File: src/rtl/fetch_unit.sv
// fetch_unit: PC owner issuing single-latency imem reads into a small {instr,pc} FIFO
// with valid/ready output and redirect-driven flush.
module fetch_unit #(
    parameter int              DATA_WIDTH = 32,
    parameter int              ADDR_WIDTH = 32,
    parameter int              DEPTH      = 4,
    parameter logic [ADDR_WIDTH-1:0] RESET_PC = '0
) (
    input  logic                  clk,
    input  logic                  rst,
    input  logic                  redirect_i,
    input  logic [ADDR_WIDTH-1:0] redirect_pc_i,
    output logic                  imem_req_o,
    output logic [ADDR_WIDTH-1:0] imem_addr_o,
    input  logic                  imem_ready_i,
    input  logic [DATA_WIDTH-1:0] imem_rdata_i,
    output logic                  instr_valid_o,
    output logic [DATA_WIDTH-1:0] instr_o,
    output logic [ADDR_WIDTH-1:0] instr_pc_o,
    input  logic                  instr_ready_i
);
    localparam int PW  = $clog2(DEPTH);
    localparam int CW  = PW + 1;
    localparam int PEW = CW + 1;

    logic [DATA_WIDTH-1:0] mem_instr_q [DEPTH];
    logic [ADDR_WIDTH-1:0] mem_pc_q    [DEPTH];
    logic [PW-1:0]         wr_q, wr_d, rd_q, rd_d;
    logic [CW-1:0]         cnt_q, cnt_d;
    logic [ADDR_WIDTH-1:0] fetch_pc_q, fetch_pc_d, inflight_pc_q;
    logic                  inflight_q, discard_q, discard_d;
    logic                  pop, push, accept;
    logic [PEW-1:0]        pend;

    assign instr_valid_o = cnt_q != '0;
    assign instr_o       = instr_valid_o ? mem_instr_q[rd_q] : '0;
    assign instr_pc_o    = instr_valid_o ? mem_pc_q[rd_q] : '0;
    assign imem_addr_o   = fetch_pc_q;
    assign pop           = instr_valid_o && instr_ready_i && !redirect_i;
    // Buffered plus in-flight words after this cycle's pop must leave room for one more.
    assign pend          = PEW'(cnt_q) + PEW'(inflight_q) - PEW'(pop);
    assign imem_req_o    = rst && !redirect_i && (pend < PEW'(DEPTH));
    assign accept        = imem_req_o && imem_ready_i;
    assign push          = inflight_q && !discard_q && !redirect_i;

    always_comb begin
        fetch_pc_d = redirect_i ? {redirect_pc_i[ADDR_WIDTH-1:2], 2'b00}
                   : accept     ? fetch_pc_q + ADDR_WIDTH'(4) : fetch_pc_q;
        discard_d  = redirect_i && accept;
        wr_d       = redirect_i ? '0 : push ? wr_q + PW'(1) : wr_q;
        rd_d       = redirect_i ? '0 : pop ? rd_q + PW'(1) : rd_q;
        cnt_d      = redirect_i ? '0 : cnt_q + CW'(push) - CW'(pop);
    end

    always_ff @(posedge clk or negedge rst) begin
        if (!rst) begin
            fetch_pc_q    <= RESET_PC;
            inflight_q    <= 1'b0;
            inflight_pc_q <= '0;
            discard_q     <= 1'b0;
            wr_q          <= '0;
            rd_q          <= '0;
            cnt_q         <= '0;
        end else begin
            fetch_pc_q    <= fetch_pc_d;
            inflight_q    <= accept;
            inflight_pc_q <= fetch_pc_q;
            discard_q     <= discard_d;
            wr_q          <= wr_d;
            rd_q          <= rd_d;
            cnt_q         <= cnt_d;
        end
    end

    always_ff @(posedge clk) begin
        if (push) begin
            mem_instr_q[wr_q] <= imem_rdata_i;
            mem_pc_q[wr_q]    <= inflight_pc_q;
        end
    end
endmodule

File: config.mk
export PLATFORM = ihp-sg13g2
export DESIGN_NAME = fetch_unit
export DESIGN_NICKNAME = d
export VERILOG_FILES = /design/src/rtl/fetch_unit.sv
export SDC_FILE = /design/constraint.sdc
export NUM_CORES = 1
export LEC_CHECK = 0
export CORE_UTILIZATION = 40
export CTS_CLUSTER_SIZE = 8
export DETAILED_ROUTE_END_ITERATION = 12
export DONT_BUFFER_PORTS = 1
export GPL_TIMING_DRIVEN = 1
export PLACE_DENSITY = 0.58
export SYNTH_ARGS = -nofsm -noshare
export SYNTH_HDL_FRONTEND = slang
export SYNTH_SLANG_ARGS = --single-unit
File: constraint.sdc
create_clock -name clk -period 3.41 [get_ports clk]
set_input_delay 0.341 -clock clk [delete_from_list [all_inputs] [get_ports clk]]
set_output_delay 0.341 -clock clk [all_outputs]
set_load 0.01 [all_outputs]
File: ihp-sg13g2_excerpts/config.mk
# Excerpt of ihp-sg13g2/config.mk
# The design's config.mk overrides what is set with ?=.
export DONT_USE_CELLS += \
sg13g2_lgcp_1 \
sg13g2_sighold \
sg13g2_slgcp_1 \
sg13g2_dfrbp_2
export MIN_ROUTING_LAYER    ?= Metal2
export MAX_ROUTING_LAYER    ?= Metal5
File: ihp-sg13g2_excerpts/tech.lef
# Excerpt of ihp-sg13g2/lef/sg13g2_tech.lef
LAYER Metal1
  TYPE ROUTING ;
  DIRECTION HORIZONTAL ;
  PITCH 0.42 ;
  WIDTH 0.16 ;
END Metal1
LAYER Metal2
  TYPE ROUTING ;
  DIRECTION VERTICAL ;
  PITCH 0.48 ;
  WIDTH 0.20 ;
END Metal2
LAYER Metal3
  TYPE ROUTING ;
  DIRECTION HORIZONTAL ;
  PITCH 0.42 ;
  WIDTH 0.20 ;
END Metal3
LAYER Metal4
  TYPE ROUTING ;
  DIRECTION VERTICAL ;
  PITCH 0.48 ;
  WIDTH 0.20 ;
END Metal4
LAYER Metal5
  TYPE ROUTING ;
  DIRECTION HORIZONTAL ;
  PITCH 0.42 ;
  WIDTH 0.20 ;
END Metal5
# Excerpt of ihp-sg13g2/lef/sg13g2_stdcell.lef
SITE CoreSite
  CLASS CORE ;
  SIZE 0.48 BY 3.78 ;
END CoreSite
File: ihp-sg13g2_excerpts/setRC.tcl
# Excerpt of ihp-sg13g2/setRC.tcl
# kohm/um and pF/um, for estimates until the routed wires are extracted.
set_layer_rc -layer Metal2 -resistance 2.53519E-03 -capacitance 1.69121E-04
set_layer_rc -layer Metal3 -resistance 1.54329E-03 -capacitance 1.82832E-04
set_layer_rc -layer Metal4 -resistance 6.31424E-04 -capacitance 1.66454E-04
set_layer_rc -layer Metal5 -resistance 6.84051E-04 -capacitance 8.57431E-05
set_wire_rc -signal -resistance 2.07259E-03 -capacitance 1.73072E-04
set_wire_rc -clock -resistance 2.48603E-03 -capacitance 1.44812E-04
File: ihp-sg13g2_excerpts/cells.lib
/* Parts of the Liberty data used for synthesis and timing (excerpt, values as in the source).
   Cells: for some kinds of gate, the type with the most total area after synthesis of run 1. It
   also covers part of the worst setup path after synthesis of run 1. Some of that path's arcs have
   their delay table, with only the index points near the path's slews and loads. Where several
   tables fit an arc's edges, the slowest sets its delay; tables that set no delay on this path are
   left out. Other cells, attributes and tables are omitted. */
/* ihp-sg13g2/lib/sg13g2_stdcell_typ_1p20V_25C.lib */
library (sg13g2_stdcell_typ_1p20V_25C) {
  delay_model : table_lookup;
  capacitive_load_unit (1,pf);
  leakage_power_unit : "1pW";
  time_unit : "1ns";
  voltage_unit : "1V";
  input_threshold_pct_fall : 50;
  input_threshold_pct_rise : 50;
  nom_temperature : 25;
  nom_voltage : 1.2;
  output_threshold_pct_fall : 50;
  output_threshold_pct_rise : 50;
  slew_lower_threshold_pct_fall : 20;
  slew_lower_threshold_pct_rise : 20;
  slew_upper_threshold_pct_fall : 80;
  slew_upper_threshold_pct_rise : 80;
  operating_conditions (sg13g2_stdcell_typ_1p20V_25C) {
    process : 1;
    temperature : 25;
    voltage : 1.2;
  }
  lu_table_template (TIMING_DELAY_7x7ds1) {
    variable_1 : input_net_transition;
    variable_2 : total_output_net_capacitance;
  }
  cell (sg13g2_a21o_1) {
    area : 12.7008;
    pin (X) {
      direction : "output";
      function : "((A1*A2)+B1)";
      timing () {
        related_pin : "A2";
        timing_sense : positive_unate;
        timing_type : combinational;
        when : "!B1";
        cell_fall (TIMING_DELAY_7x7ds1) {
          index_1 ("0.0186, 0.0966");
          index_2 ("0.001, 0.0234");
          values ( \
            "0.100553, 0.165033", \
            "0.131804, 0.196942" \
          );
        }
      }
    }
    pin (A1) {
      direction : "input";
      capacitance : 0.00271758;
    }
    pin (A2) {
      direction : "input";
      capacitance : 0.00280734;
    }
    pin (B1) {
      direction : "input";
      capacitance : 0.00263163;
    }
  }
  cell (sg13g2_and4_1) {
    area : 14.5152;
    pin (X) {
      direction : "output";
      function : "(A*B*C*D)";
      timing () {
        related_pin : "D";
        timing_sense : positive_unate;
        timing_type : combinational;
        cell_rise (TIMING_DELAY_7x7ds1) {
          index_1 ("0.0186, 0.0966, 0.174");
          index_2 ("0.001, 0.0234");
          values ( \
            "0.139669, 0.222515", \
            "0.167619, 0.250848", \
            "0.188147, 0.272422" \
          );
        }
      }
    }
    pin (A) {
      direction : "input";
      capacitance : 0.00236977;
    }
    pin (B) {
      direction : "input";
      capacitance : 0.00249579;
    }
    pin (C) {
      direction : "input";
      capacitance : 0.00249119;
    }
    pin (D) {
      direction : "input";
      capacitance : 0.00249915;
    }
  }
  cell (sg13g2_buf_1) {
    area : 7.2576;
    pin (X) {
      direction : "output";
      function : "A";
      timing () {
        related_pin : "A";
        timing_sense : positive_unate;
        timing_type : combinational;
        cell_fall (TIMING_DELAY_7x7ds1) {
          index_1 ("0.0186, 0.0966, 0.174");
          index_2 ("0.001, 0.0234");
          values ( \
            "0.0526983, 0.107891", \
            "0.0854813, 0.142136", \
            "0.105421, 0.163464" \
          );
        }
      }
    }
    pin (A) {
      direction : "input";
      capacitance : 0.00226339;
    }
  }
  cell (sg13g2_dfrbpq_1) {
    area : 48.9888;
    cell_leakage_power : 510.516;
    pin (Q) {
      direction : "output";
      function : "IQ";
    }
    pin (CLK) {
      direction : "input";
      capacitance : 0.00276968;
    }
    pin (D) {
      direction : "input";
      capacitance : 0.00141962;
    }
    pin (RESET_B) {
      direction : "input";
      capacitance : 0.00508666;
    }
    ff (IQ,IQN) {
      clear : "RESET_B'";
      clocked_on : "CLK";
      next_state : "D";
    }
  }
  cell (sg13g2_mux2_1) {
    area : 18.144;
    cell_leakage_power : 246.339;
    pin (X) {
      direction : "output";
      function : "(!S*A0)+(S*A1)";
      timing () {
        related_pin : "S";
        timing_sense : negative_unate;
        timing_type : combinational;
        when : "(A0 * !A1)";
        cell_fall (TIMING_DELAY_7x7ds1) {
          index_1 ("0.0186, 0.0966, 0.174");
          index_2 ("0.001, 0.0234");
          values ( \
            "0.138607, 0.204684", \
            "0.171992, 0.237997", \
            "0.193266, 0.259153" \
          );
        }
      }
    }
    pin (A0) {
      direction : "input";
      capacitance : 0.00278055;
    }
    pin (A1) {
      direction : "input";
      capacitance : 0.00288461;
    }
    pin (S) {
      direction : "input";
      capacitance : 0.00505031;
    }
  }
  cell (sg13g2_nand2b_1) {
    area : 9.072;
    pin (Y) {
      direction : "output";
      function : "!(!A_N*B)";
      timing () {
        related_pin : "A_N";
        timing_sense : positive_unate;
        timing_type : combinational;
        cell_fall (TIMING_DELAY_7x7ds1) {
          index_1 ("0.0186, 0.0966");
          index_2 ("0.001, 0.0234, 0.039");
          values ( \
            "0.0626503, 0.158686, 0.222765", \
            "0.0948581, 0.191487, 0.25572" \
          );
        }
      }
    }
    pin (A_N) {
      direction : "input";
      capacitance : 0.00224218;
    }
    pin (B) {
      direction : "input";
      capacitance : 0.00302537;
    }
  }
  cell (sg13g2_nor2b_1) {
    area : 9.072;
    cell_leakage_power : 130.258;
    pin (Y) {
      direction : "output";
      function : "!(A+!B_N)";
    }
    pin (A) {
      direction : "input";
      capacitance : 0.00292348;
    }
    pin (B_N) {
      direction : "input";
      capacitance : 0.00226593;
    }
  }
  cell (sg13g2_nor3_2) {
    area : 16.3296;
    pin (Y) {
      direction : "output";
      function : "!(A+B+C)";
      timing () {
        related_pin : "A";
        timing_sense : negative_unate;
        timing_type : combinational;
        cell_rise (TIMING_DELAY_7x7ds1) {
          index_1 ("0.0186, 0.0966, 0.174");
          index_2 ("0.001, 0.0468");
          values ( \
            "0.0698204, 0.274513", \
            "0.0948904, 0.301871", \
            "0.109775, 0.323608" \
          );
        }
      }
    }
    pin (A) {
      direction : "input";
      capacitance : 0.00575969;
    }
    pin (B) {
      direction : "input";
      capacitance : 0.0057518;
    }
    pin (C) {
      direction : "input";
      capacitance : 0.00557185;
    }
  }
}
# The excerpt's cells in the synthesized netlist of run 1
[synth_cell_usage]
columns = ["cell", "count", "area_um2"]
rows = [
  ["dfrbpq_1", 316, 15480.5],
  ["mux2_1", 251, 4554.1],
  ["nor2b_1", 74, 671.3],
  ["buf_1", 52, 377.4],
  ["a21o_1", 5, 63.5],
  ["nand2b_1", 6, 54.4],
  ["nor3_2", 3, 49.0],
  ["and4_1", 1, 14.5],
  ["types not in the excerpt (27)", 276, 4359.7],
  ["total", 984, 25624.5],
]

# Worst setup path after synthesis of run 1, arc by arc
# OpenSTA, ideal clock, no wires.
[synth_path_start]
path_kind = "input-to-reg"
port_arrival_ns = 0.3410
[synth_path_arcs]
columns = ["cell", "arc", "edge_in_out", "input_transition_ns", "load_cap_pF", "arc_delay_ns"]
rows = [
  ["buf_1", "A -> X", "fall -> fall", 0.0000, 0.0188, 0.0886],
  ["nand2b_1", "A_N -> Y", "fall -> fall", 0.0662, 0.0058, 0.1028],
  ["a21o_1", "A2 -> X", "fall -> fall", 0.0507, 0.0085, 0.1351],
  ["a21o_1", "A1 -> X", "fall -> fall", 0.0439, 0.0036, 0.1090],
  ["buf_4", "A -> X", "fall -> fall", 0.0296, 0.0327, 0.0897],
  ["nor3_2", "A -> Y", "fall -> rise", 0.0397, 0.0112, 0.1223],
  ["and4_1", "D -> X", "rise -> rise", 0.1089, 0.0051, 0.1861],
  ["mux2_1", "S -> X", "rise -> fall", 0.0478, 0.0014, 0.1524],
]
[synth_capture]
t_arrival_ns = 1.3270
required_time_ns = 3.2882
path_slack_ns = 1.9612

==> results of run 1 <==
[per-stage QoR]
stage / worst slack, ns / power [W] / area [um^2]
floorplan: 1.96 / 0.00635 / 27400
finish: 1.25 / 0.00943 / 29400
CTS: 1.13 / 0.00950 / 29400
global route: 1.00 / 0.00972 / 29400
global placement: 1.49 / 0.00652 / 27400
detailed placement: 1.49 / 0.00653 / 27400
[layout by cell type, fill, tap and decap left out, drive strengths merged]
cell type and n:
a21o 5, and2 5, buf 120, nor3 14, nand3b 2, a22oi 7
a21oi 6, xnor2 10, nand4 7, nor4 8, nor2b 74, nand2b 6
and3 2, mux4 62, and4 1, xor2 8, a221oi 2, or3 3
nand2 32, or2 3, dfrbpq 316, nor2 29, tiehi 248, inv 19
tielo 4, mux2 251, o21ai 27, nand3 13
[how the worst max path moves through the flow]
stage	cells after the start	startpoint	slack, ns	endpoint
final	5	cnt_q[1]	1.25	instr_o[26]
after global routing	5	cnt_q[0]	1.00	instr_o[28]
after CTS	5	cnt_q[1]	1.13	instr_o[27]
after detailed placement	5	cnt_q[0]	1.49	instr_o[27]
after global placement	5	cnt_q[1]	1.49	instr_o[28]
after floorplan	8	redirect_i	1.96	imem_addr_o[22]
[critical path, stage by stage, from the launching register on]
cell and delay, ns:
sg13g2_dfrbpq_1 0.21, sg13g2_nor3_1 0.64, sg13g2_buf_8 0.25, sg13g2_buf_2 0.13, sg13g2_buf_1 0.16, sg13g2_nor2b_1 0.10
[power by group through the flow]
stage | Clock (W) | Sequential (W) | Combinational, W
final | 0.00295 | 0.00571 | 0.000769
after global routing | 0.00313 | 0.00575 | 0.000838
after CTS | 0.00300 | 0.00572 | 0.000781
after detailed placement | 0 | 0.00576 | 0.000774
after global placement | 0 | 0.00575 | 0.000769
after floorplan | 0 | 0.00568 | 0.000669
[layout make-up]
type / instances / area share
clock buffers: 49 / 0.0688
inverters: 18 / 0.00339
tie cells: 252 / 0.0621
flip-flops and latches: 316 / 0.526
repair buffers: 71 / 0.0184
clock inverters: 1 / 0.000370
multi-input cells: 577 / 0.321
[logic make-up after synthesis]
| family | after synthesis | share of synthesized area |
|---|---|---|
| AO/OA/AOI/OAI | 47 | 0.0183 |
| XOR/XNOR | 18 | 0.0102 |
| buffers and inverters | 89 | 0.0261 |
| flip-flops | 316 | 0.604 |
| multiplexers | 313 | 0.270 |
| other | 2 | 0.000566 |
| AND/OR/NAND/NOR | 199 | 0.0708 |
[flip-flops by register name (all words and copies together) (netlist names)]
name           cells
inflight_q         1
rd_q               2
inflight_pc_q     30
wr_q               2
mem_pc_q         120
imem_addr_o       30
cnt_q              3
mem_instr_q      128
[routing by layer]
metal / routed length, um / global-route usage / vias to the layer above / part of all wire
Metal5: 0 / 0 / - / 0
Metal4: 216 / 0 / 0 / 0.0049
Metal2: 22200 / 0.156 / 3531 / 0.51
Metal3: 21500 / 0.123 / 34 / 0.49
Metal1: - / - / 4186 / -
==> results.md, run 1 <==
- Die height: slightly below 300 um
- Synth cell types: 35
- Main area contributors after synthesis: sg13g2_dfrbpq_1 (60%), sg13g2_mux2_1 (18%), sg13g2_mux4_1 (9.2%)
- Relative slew slack: 0.682
- Number of warnings printed during yosys synthesis: 1
- Multi-input gate area: 0.00946 mm^2
- Count of final hold-check violations: 0
- Num CTS Buffers: 49
- TritonCTS sink count: approximately 320
- Transition time of the tightest slew-check pin: about 0.8 ns
- Cell count of the worst hold path: 1
- Register-to-register setup slack: between 1.5 and 2 ns
- Sequential area share after synthesis: 0.604
- Reg-to-reg endpoint: rd_q[0]
- DIE AREA: between 0.08 and 0.09 mm^2
- Final core utilization: 0.468
- Combinational share of power: 0.081
- Overall routed net length: about 44000 um
- Wire length of the first global-routing pass: roughly 67000 um
- Worst Path Class, Setup: flip-flop to output pin
- Most instantiated flip-flop cell in the synthesis netlist: sg13g2_dfrbpq_1
- Number of standard cells in the final layout excluding fillers: roughly 1300
- Layout overhead on the synthesized area: 14.9%
- Hold buffer count at cts: 0
- First-pass iteration count of the detailed router: 4
- Number of max-slew violations in the final report: 0
- Total power density per cell area: approximately 320 mW/mm^2
- Antenna Diode Count: 0
- Flop pwr share: 0.606
- Yosys top cell by area: sg13g2_dfrbpq_1
- Total negative setup slack: 0 ns
- DRT antenna net count: 0
- Max FO, Critical Path: 8
- Run status: finished clean
- Type of destination of the critical path: output pin
- Fmax: about 460 MHz
- Post-DP HPWL: approximately 33000 um
- Arrival time reported for the critical path endpoint: around 1.8 ns
- Routed vias: 7751
- Synthesized cell area: 0.0256 mm^2
- Number of well taps: 0
- List of most frequent post-synthesis cells: sg13g2_dfrbpq_1 (316), sg13g2_mux2_1 (251), sg13g2_nor2b_1 (74), sg13g2_mux4_1 (62), sg13g2_buf_1 (52)
- Post-CTS setup-driven buffer insertion count: 0
- Buffer depth of the longest clock path: 3
- Launch point of the worst hold path: redirect_i
- Reg-to-Reg Start: cnt_q[1]
- Unrepaired setup endpoints after global routing: no
- Switching Fraction: 0.159
- Site Rows: 66
- Detailed router's first-iteration violation count: approximately 260
- Per-instance average area after synthesis: 26.0 um^2
- Initial antenna violation count: 0
- Root Buffer Master: sg13g2_buf_8
- GR Overflow Total: 0
- Min-delay worst type: input pin to flip-flop
- Via count of the first global-routing pass: about 9000
- Dominant cell by count in the synthesized netlist: sg13g2_dfrbpq_1
- Top-area cell type share of the netlist area: 0.604
- Number of buffers added on ports: 0
- Int Pwr: approximately 0.0079 W
- Clock skew: ~0.0089 ns
- Residual DRC: 0
- Total core area: roughly 0.063 mm^2
- Pin count of the biggest net entering global routing: 71
- Worst path required time: about 3.1 ns
- P_leak: approximately 2300 nW
- I/O pin total: 167
- Floorplan die width: 288 um
- Final Wtd Congestion: 0.561
- Maximum vdd drop: 2660 uV
- Register bit total from synthesis: about 320
- Final setup fails: 0
- Final critical path time including I/O delays and setup: between 2 and 2.5 ns
- Number of cells traversed by the worst register-to-register path: 7
- CTS tree: done
- Clk network pwr share: 0.313
- Vias per std cell: 6.04
- # resized after CTS: 0
- End of the worst hold path: cnt_q[1]
- NetSw: between 0.0015 and 0.002 W
- Drt wl/cell: around 34 um
- Post-route clock period utilization: 0.633
- Initial Utilization: 0.407
- Number of nets in the final layout: between 1000 and 1500
- Placed instance count: 1234
- Number of inserted filler cells in the final layout: between 3000 and 4000
- Overall routing resource usage: 0.0690
- Mapped Cells: 984
- H-tree depth reported by CTS: 3
- Clock insertion delay at the later pin of the skew report: a little over 0.3 ns
- Pins over their fanout limit: 0
- Register Area: around 0.015 mm^2
- Clock edge transition at the registers on the reported setup and hold paths: 0.03 ns
- Startpoint type of the worst setup path: flip-flop
- Maximum capacitance violations: 0
- Fraction of final layout cells sized beyond drive strength 1: 0.0514
- Worst hold slack after final layout: roughly 0.11 ns
Note: power is estimated with default switching activity, not from simulation.
==> run 2, diff against run 1 <==
==> constraint.sdc (replaced) <==
create_clock -name clk -period 2 [get_ports clk]
set_input_delay 0.2 -clock clk [delete_from_list [all_inputs] [get_ports clk]]
set_output_delay 0.2 -clock clk [all_outputs]
set_load 0.01 [all_outputs]
==> results.md, run 2 (same netlist as run 1, synthesis figures left out) <==
- Flip-flop count of the largest register after layout: 128 (unchanged)
- Number of well taps: 0 (unchanged)
- CTS tree: done (unchanged)
- Worst Slack Setup Final: 0.206 ns (was 1.25 ns)
- Final critical path time including I/O delays and setup: roughly 1.8 ns
- Max FO, Critical Path: 8 (unchanged)
- Routed vias: 8120 (was 7751)
- Top library cells by usage in the layout, fill and taps aside: sg13g2_dfrbpq_1 (316), sg13g2_mux2_1 (251), sg13g2_tiehi (248) (unchanged)
- DRT antenna net count: 0 (unchanged)
- Switching Fraction: 0.160 (was 0.159)
- Most frequent standard cell in the layout excluding fill and tap cells: sg13g2_dfrbpq_1 (unchanged)
- Clock skew: 0.00691 ns (was 0.00885 ns)
- Die height: 288 um (unchanged)
- Worst Path Class, Setup: flip-flop to flip-flop (was flip-flop to output pin)
- Pin count of the biggest net entering global routing: 59 (was 71)
- Number of cells traversed by the worst register-to-register path: 8 (was 7)
- Detailed router's first-iteration violation count: 245 (was 263)
- Total core area: 0.0630 mm^2 (unchanged)
- Total negative setup slack: 0 ns (unchanged)
- Drt wl/cell: 33.4 um (was 34.2 um)
- Count of final hold-check violations: 0 (unchanged)
- Buffer depth of the longest clock path: 3 (unchanged)
- Wire length on Metal2: 22900 um (was 22200 um)
- Number of buffers added on ports: 0 (unchanged)
- Post-DP HPWL: 32600 um (was 32500 um)
- H-tree depth reported by CTS: 3 (unchanged)
- Number of max-slew violations in the final report: 0 (unchanged)
- Initial antenna violation count: 0 (unchanged)
- Initial Utilization: 0.407 (unchanged)
- Startpoint type of the worst setup path: flip-flop (unchanged)
- DIE AREA: 0.0830 mm^2 (unchanged)
- Min-delay worst type: input pin to async pin (was input pin to flip-flop)
- Clk network pwr share: 0.310 (was 0.313)
- Reg-to-Reg Start: imem_addr_o[3] (was cnt_q[1])
- Maximum capacitance violations: 0 (unchanged)
- Run status: finished clean (unchanged)
- Register-to-register setup slack: 0.21 ns (was 1.59 ns)
- Total Power Consumption: 0.0162 W (was 0.00943 W)
- P_leak: 2230 nW (was 2280 nW)
- Root Buffer Master: sg13g2_buf_8 (unchanged)
- Pins over their fanout limit: 0 (unchanged)
- Clock edge transition at the registers on the reported setup and hold paths: 0.03 ns (about the same)
- Overall routing resource usage: 0.0705 (was 0.0690)
- TritonCTS sink count: 316 (unchanged)
- Int Pwr: 0.0136 W (was 0.00793 W)
- Via count of the first global-routing pass: 8865 (was 8744)
- Floorplan die width: 288 um (unchanged)
- Reg-to-reg endpoint: imem_addr_o[13] (was rd_q[0])
- Fmax: around 560 MHz
- Site Rows: 66 (unchanged)
- # resized after CTS: 0 (unchanged)
- NetSw: 0.00259 W (was 0.00150 W)
- Residual DRC: 0 (unchanged)
- Final setup fails: 0 (unchanged)
- Type of destination of the critical path: flip-flop (was output pin)
- Arrival time reported for the critical path endpoint: 1.98 ns (was 1.82 ns)
- Worst path required time: 2.19 ns (was 3.07 ns)
- Metal4 wirelength from detailed routing: 388 um (was 216 um)
- Wire length of the first global-routing pass: 68400 um (was 66700 um)
- Clock insertion delay at the later pin of the skew report: 0.31 ns (about the same)
- Combinational share of power: 0.089 (was 0.081)
- Layout overhead on the synthesized area: 20.2% (was 14.9%)
- Num CTS Buffers: 49 (unchanged)
- Overall routed net length: 45900 um (was 43900 um)
- GR Overflow Total: 0 (unchanged)
- Number of nets in the final layout: 1443 (was 1354)
- First-pass iteration count of the detailed router: 4 (unchanged)
- Transition time of the tightest slew-check pin: 0.499 ns (was 0.798 ns)
- Total power density per cell area: 526 mW/mm^2 (was 320 mW/mm^2)
- Flop pwr share: 0.601 (was 0.606)
- Metal3 wire length: 22600 um (was 21500 um)
- Largest register by flop count: mem_instr_q (unchanged)
- Vias per std cell: 5.91 (was 6.04)
- I/O pin total: 167 (unchanged)
- Unrepaired setup endpoints after global routing: no (unchanged)
- Post-route clock period utilization: 0.897
- Antenna Diode Count: 0 (unchanged)
- Fraction of final layout cells sized beyond drive strength 1: 0.0590 (was 0.0514)
- Maximum vdd drop: 6340 uV (was 2660 uV)
- Relative slew slack: 0.801 (was 0.682)
- Top Registers: mem_instr_q: 128 flops, mem_pc_q: 120 flops (unchanged)
- Final Wtd Congestion: 0.558 (was 0.561)
- Worst hold slack after final layout: 0.00838 ns (was 0.106 ns)
- Minimum setup slack after placement: 0.215 ns (was 1.49 ns)
==> run 2: area by class of cell <==
class / count / area (um^2)
clock buffer: 49 / 2030
clock inverter: 1 / 10.9
fill: 3353 / 32200
inverter: 18 / 99.8
multi-input combinational: 577 / 9460
sequential: 316 / 15500
tie: 252 / 1830
timing repair buffer: 160 / 1890
==> run 2: worst max-delay path, stage by stage, from the launching register on <==
cell	delay (ns)
sg13g2_dfrbpq_1	0.27
sg13g2_nand3_1	0.14
sg13g2_buf_1	0.17
sg13g2_or3_1	0.15
sg13g2_a21oi_1	0.24
sg13g2_nand2_1	0.13
sg13g2_xor2_1	0.11
sg13g2_o21ai_1	0.09
sg13g2_dlygate4sd3_1	0.38
==> run 2: power by group through the flow <==
stage,registers (W),clock network (W),logic (W)
final,0.00973,0.00503,0.00144
after global placement,0.00980,0,0.00132
after global routing,0.00980,0.00534,0.00156
after floorplan,0.00968,0,0.00114
after CTS,0.00974,0.00511,0.00142
after detailed placement,0.00981,0,0.00132
==> run 2: metal layers <==
metal,GRT usage,part of all wire
Metal2,0.159,0.50
Metal3,0.126,0.49
Metal4,0,0.0085
Metal5,0,0.000087
==> run 2: per-stage QoR <==
| stage | instance area (um^2) | std cells | utilization |
|---|---|---|---|
| floorplan | 27400 | 1234 | - |
| global placement | 27500 | 1241 | 0.437 |
| detailed placement | 27500 | 1241 | 0.437 |
| CTS | 30400 | 1345 | 0.483 |
| global route | 30800 | 1373 | 0.489 |
| finish | 30800 | 1373 | 0.489 |
==> run 2: worst max-delay path by stage <==
stage              startpoint            endpoint  slack, ns
3_5_place_dp       inflight_q  mem_instr_q[0][13]       0.22
6_report       imem_addr_o[3]     imem_addr_o[13]       0.21
5_1_grt              cnt_q[1]         instr_o[29]       0.06
4_1_cts        imem_addr_o[6]     imem_addr_o[13]       0.12
2_1_floorplan      redirect_i     imem_addr_o[22]       0.69
3_3_place_gp       inflight_q  mem_instr_q[0][14]       0.23
==> run 2: timing repair <==
item / in CTS / in global routing
hold endpoints to repair: 129 / 30
setup buffers: 0 / 3
hold buffers: 54 / 19
setup endpoints to repair: 0 / 1
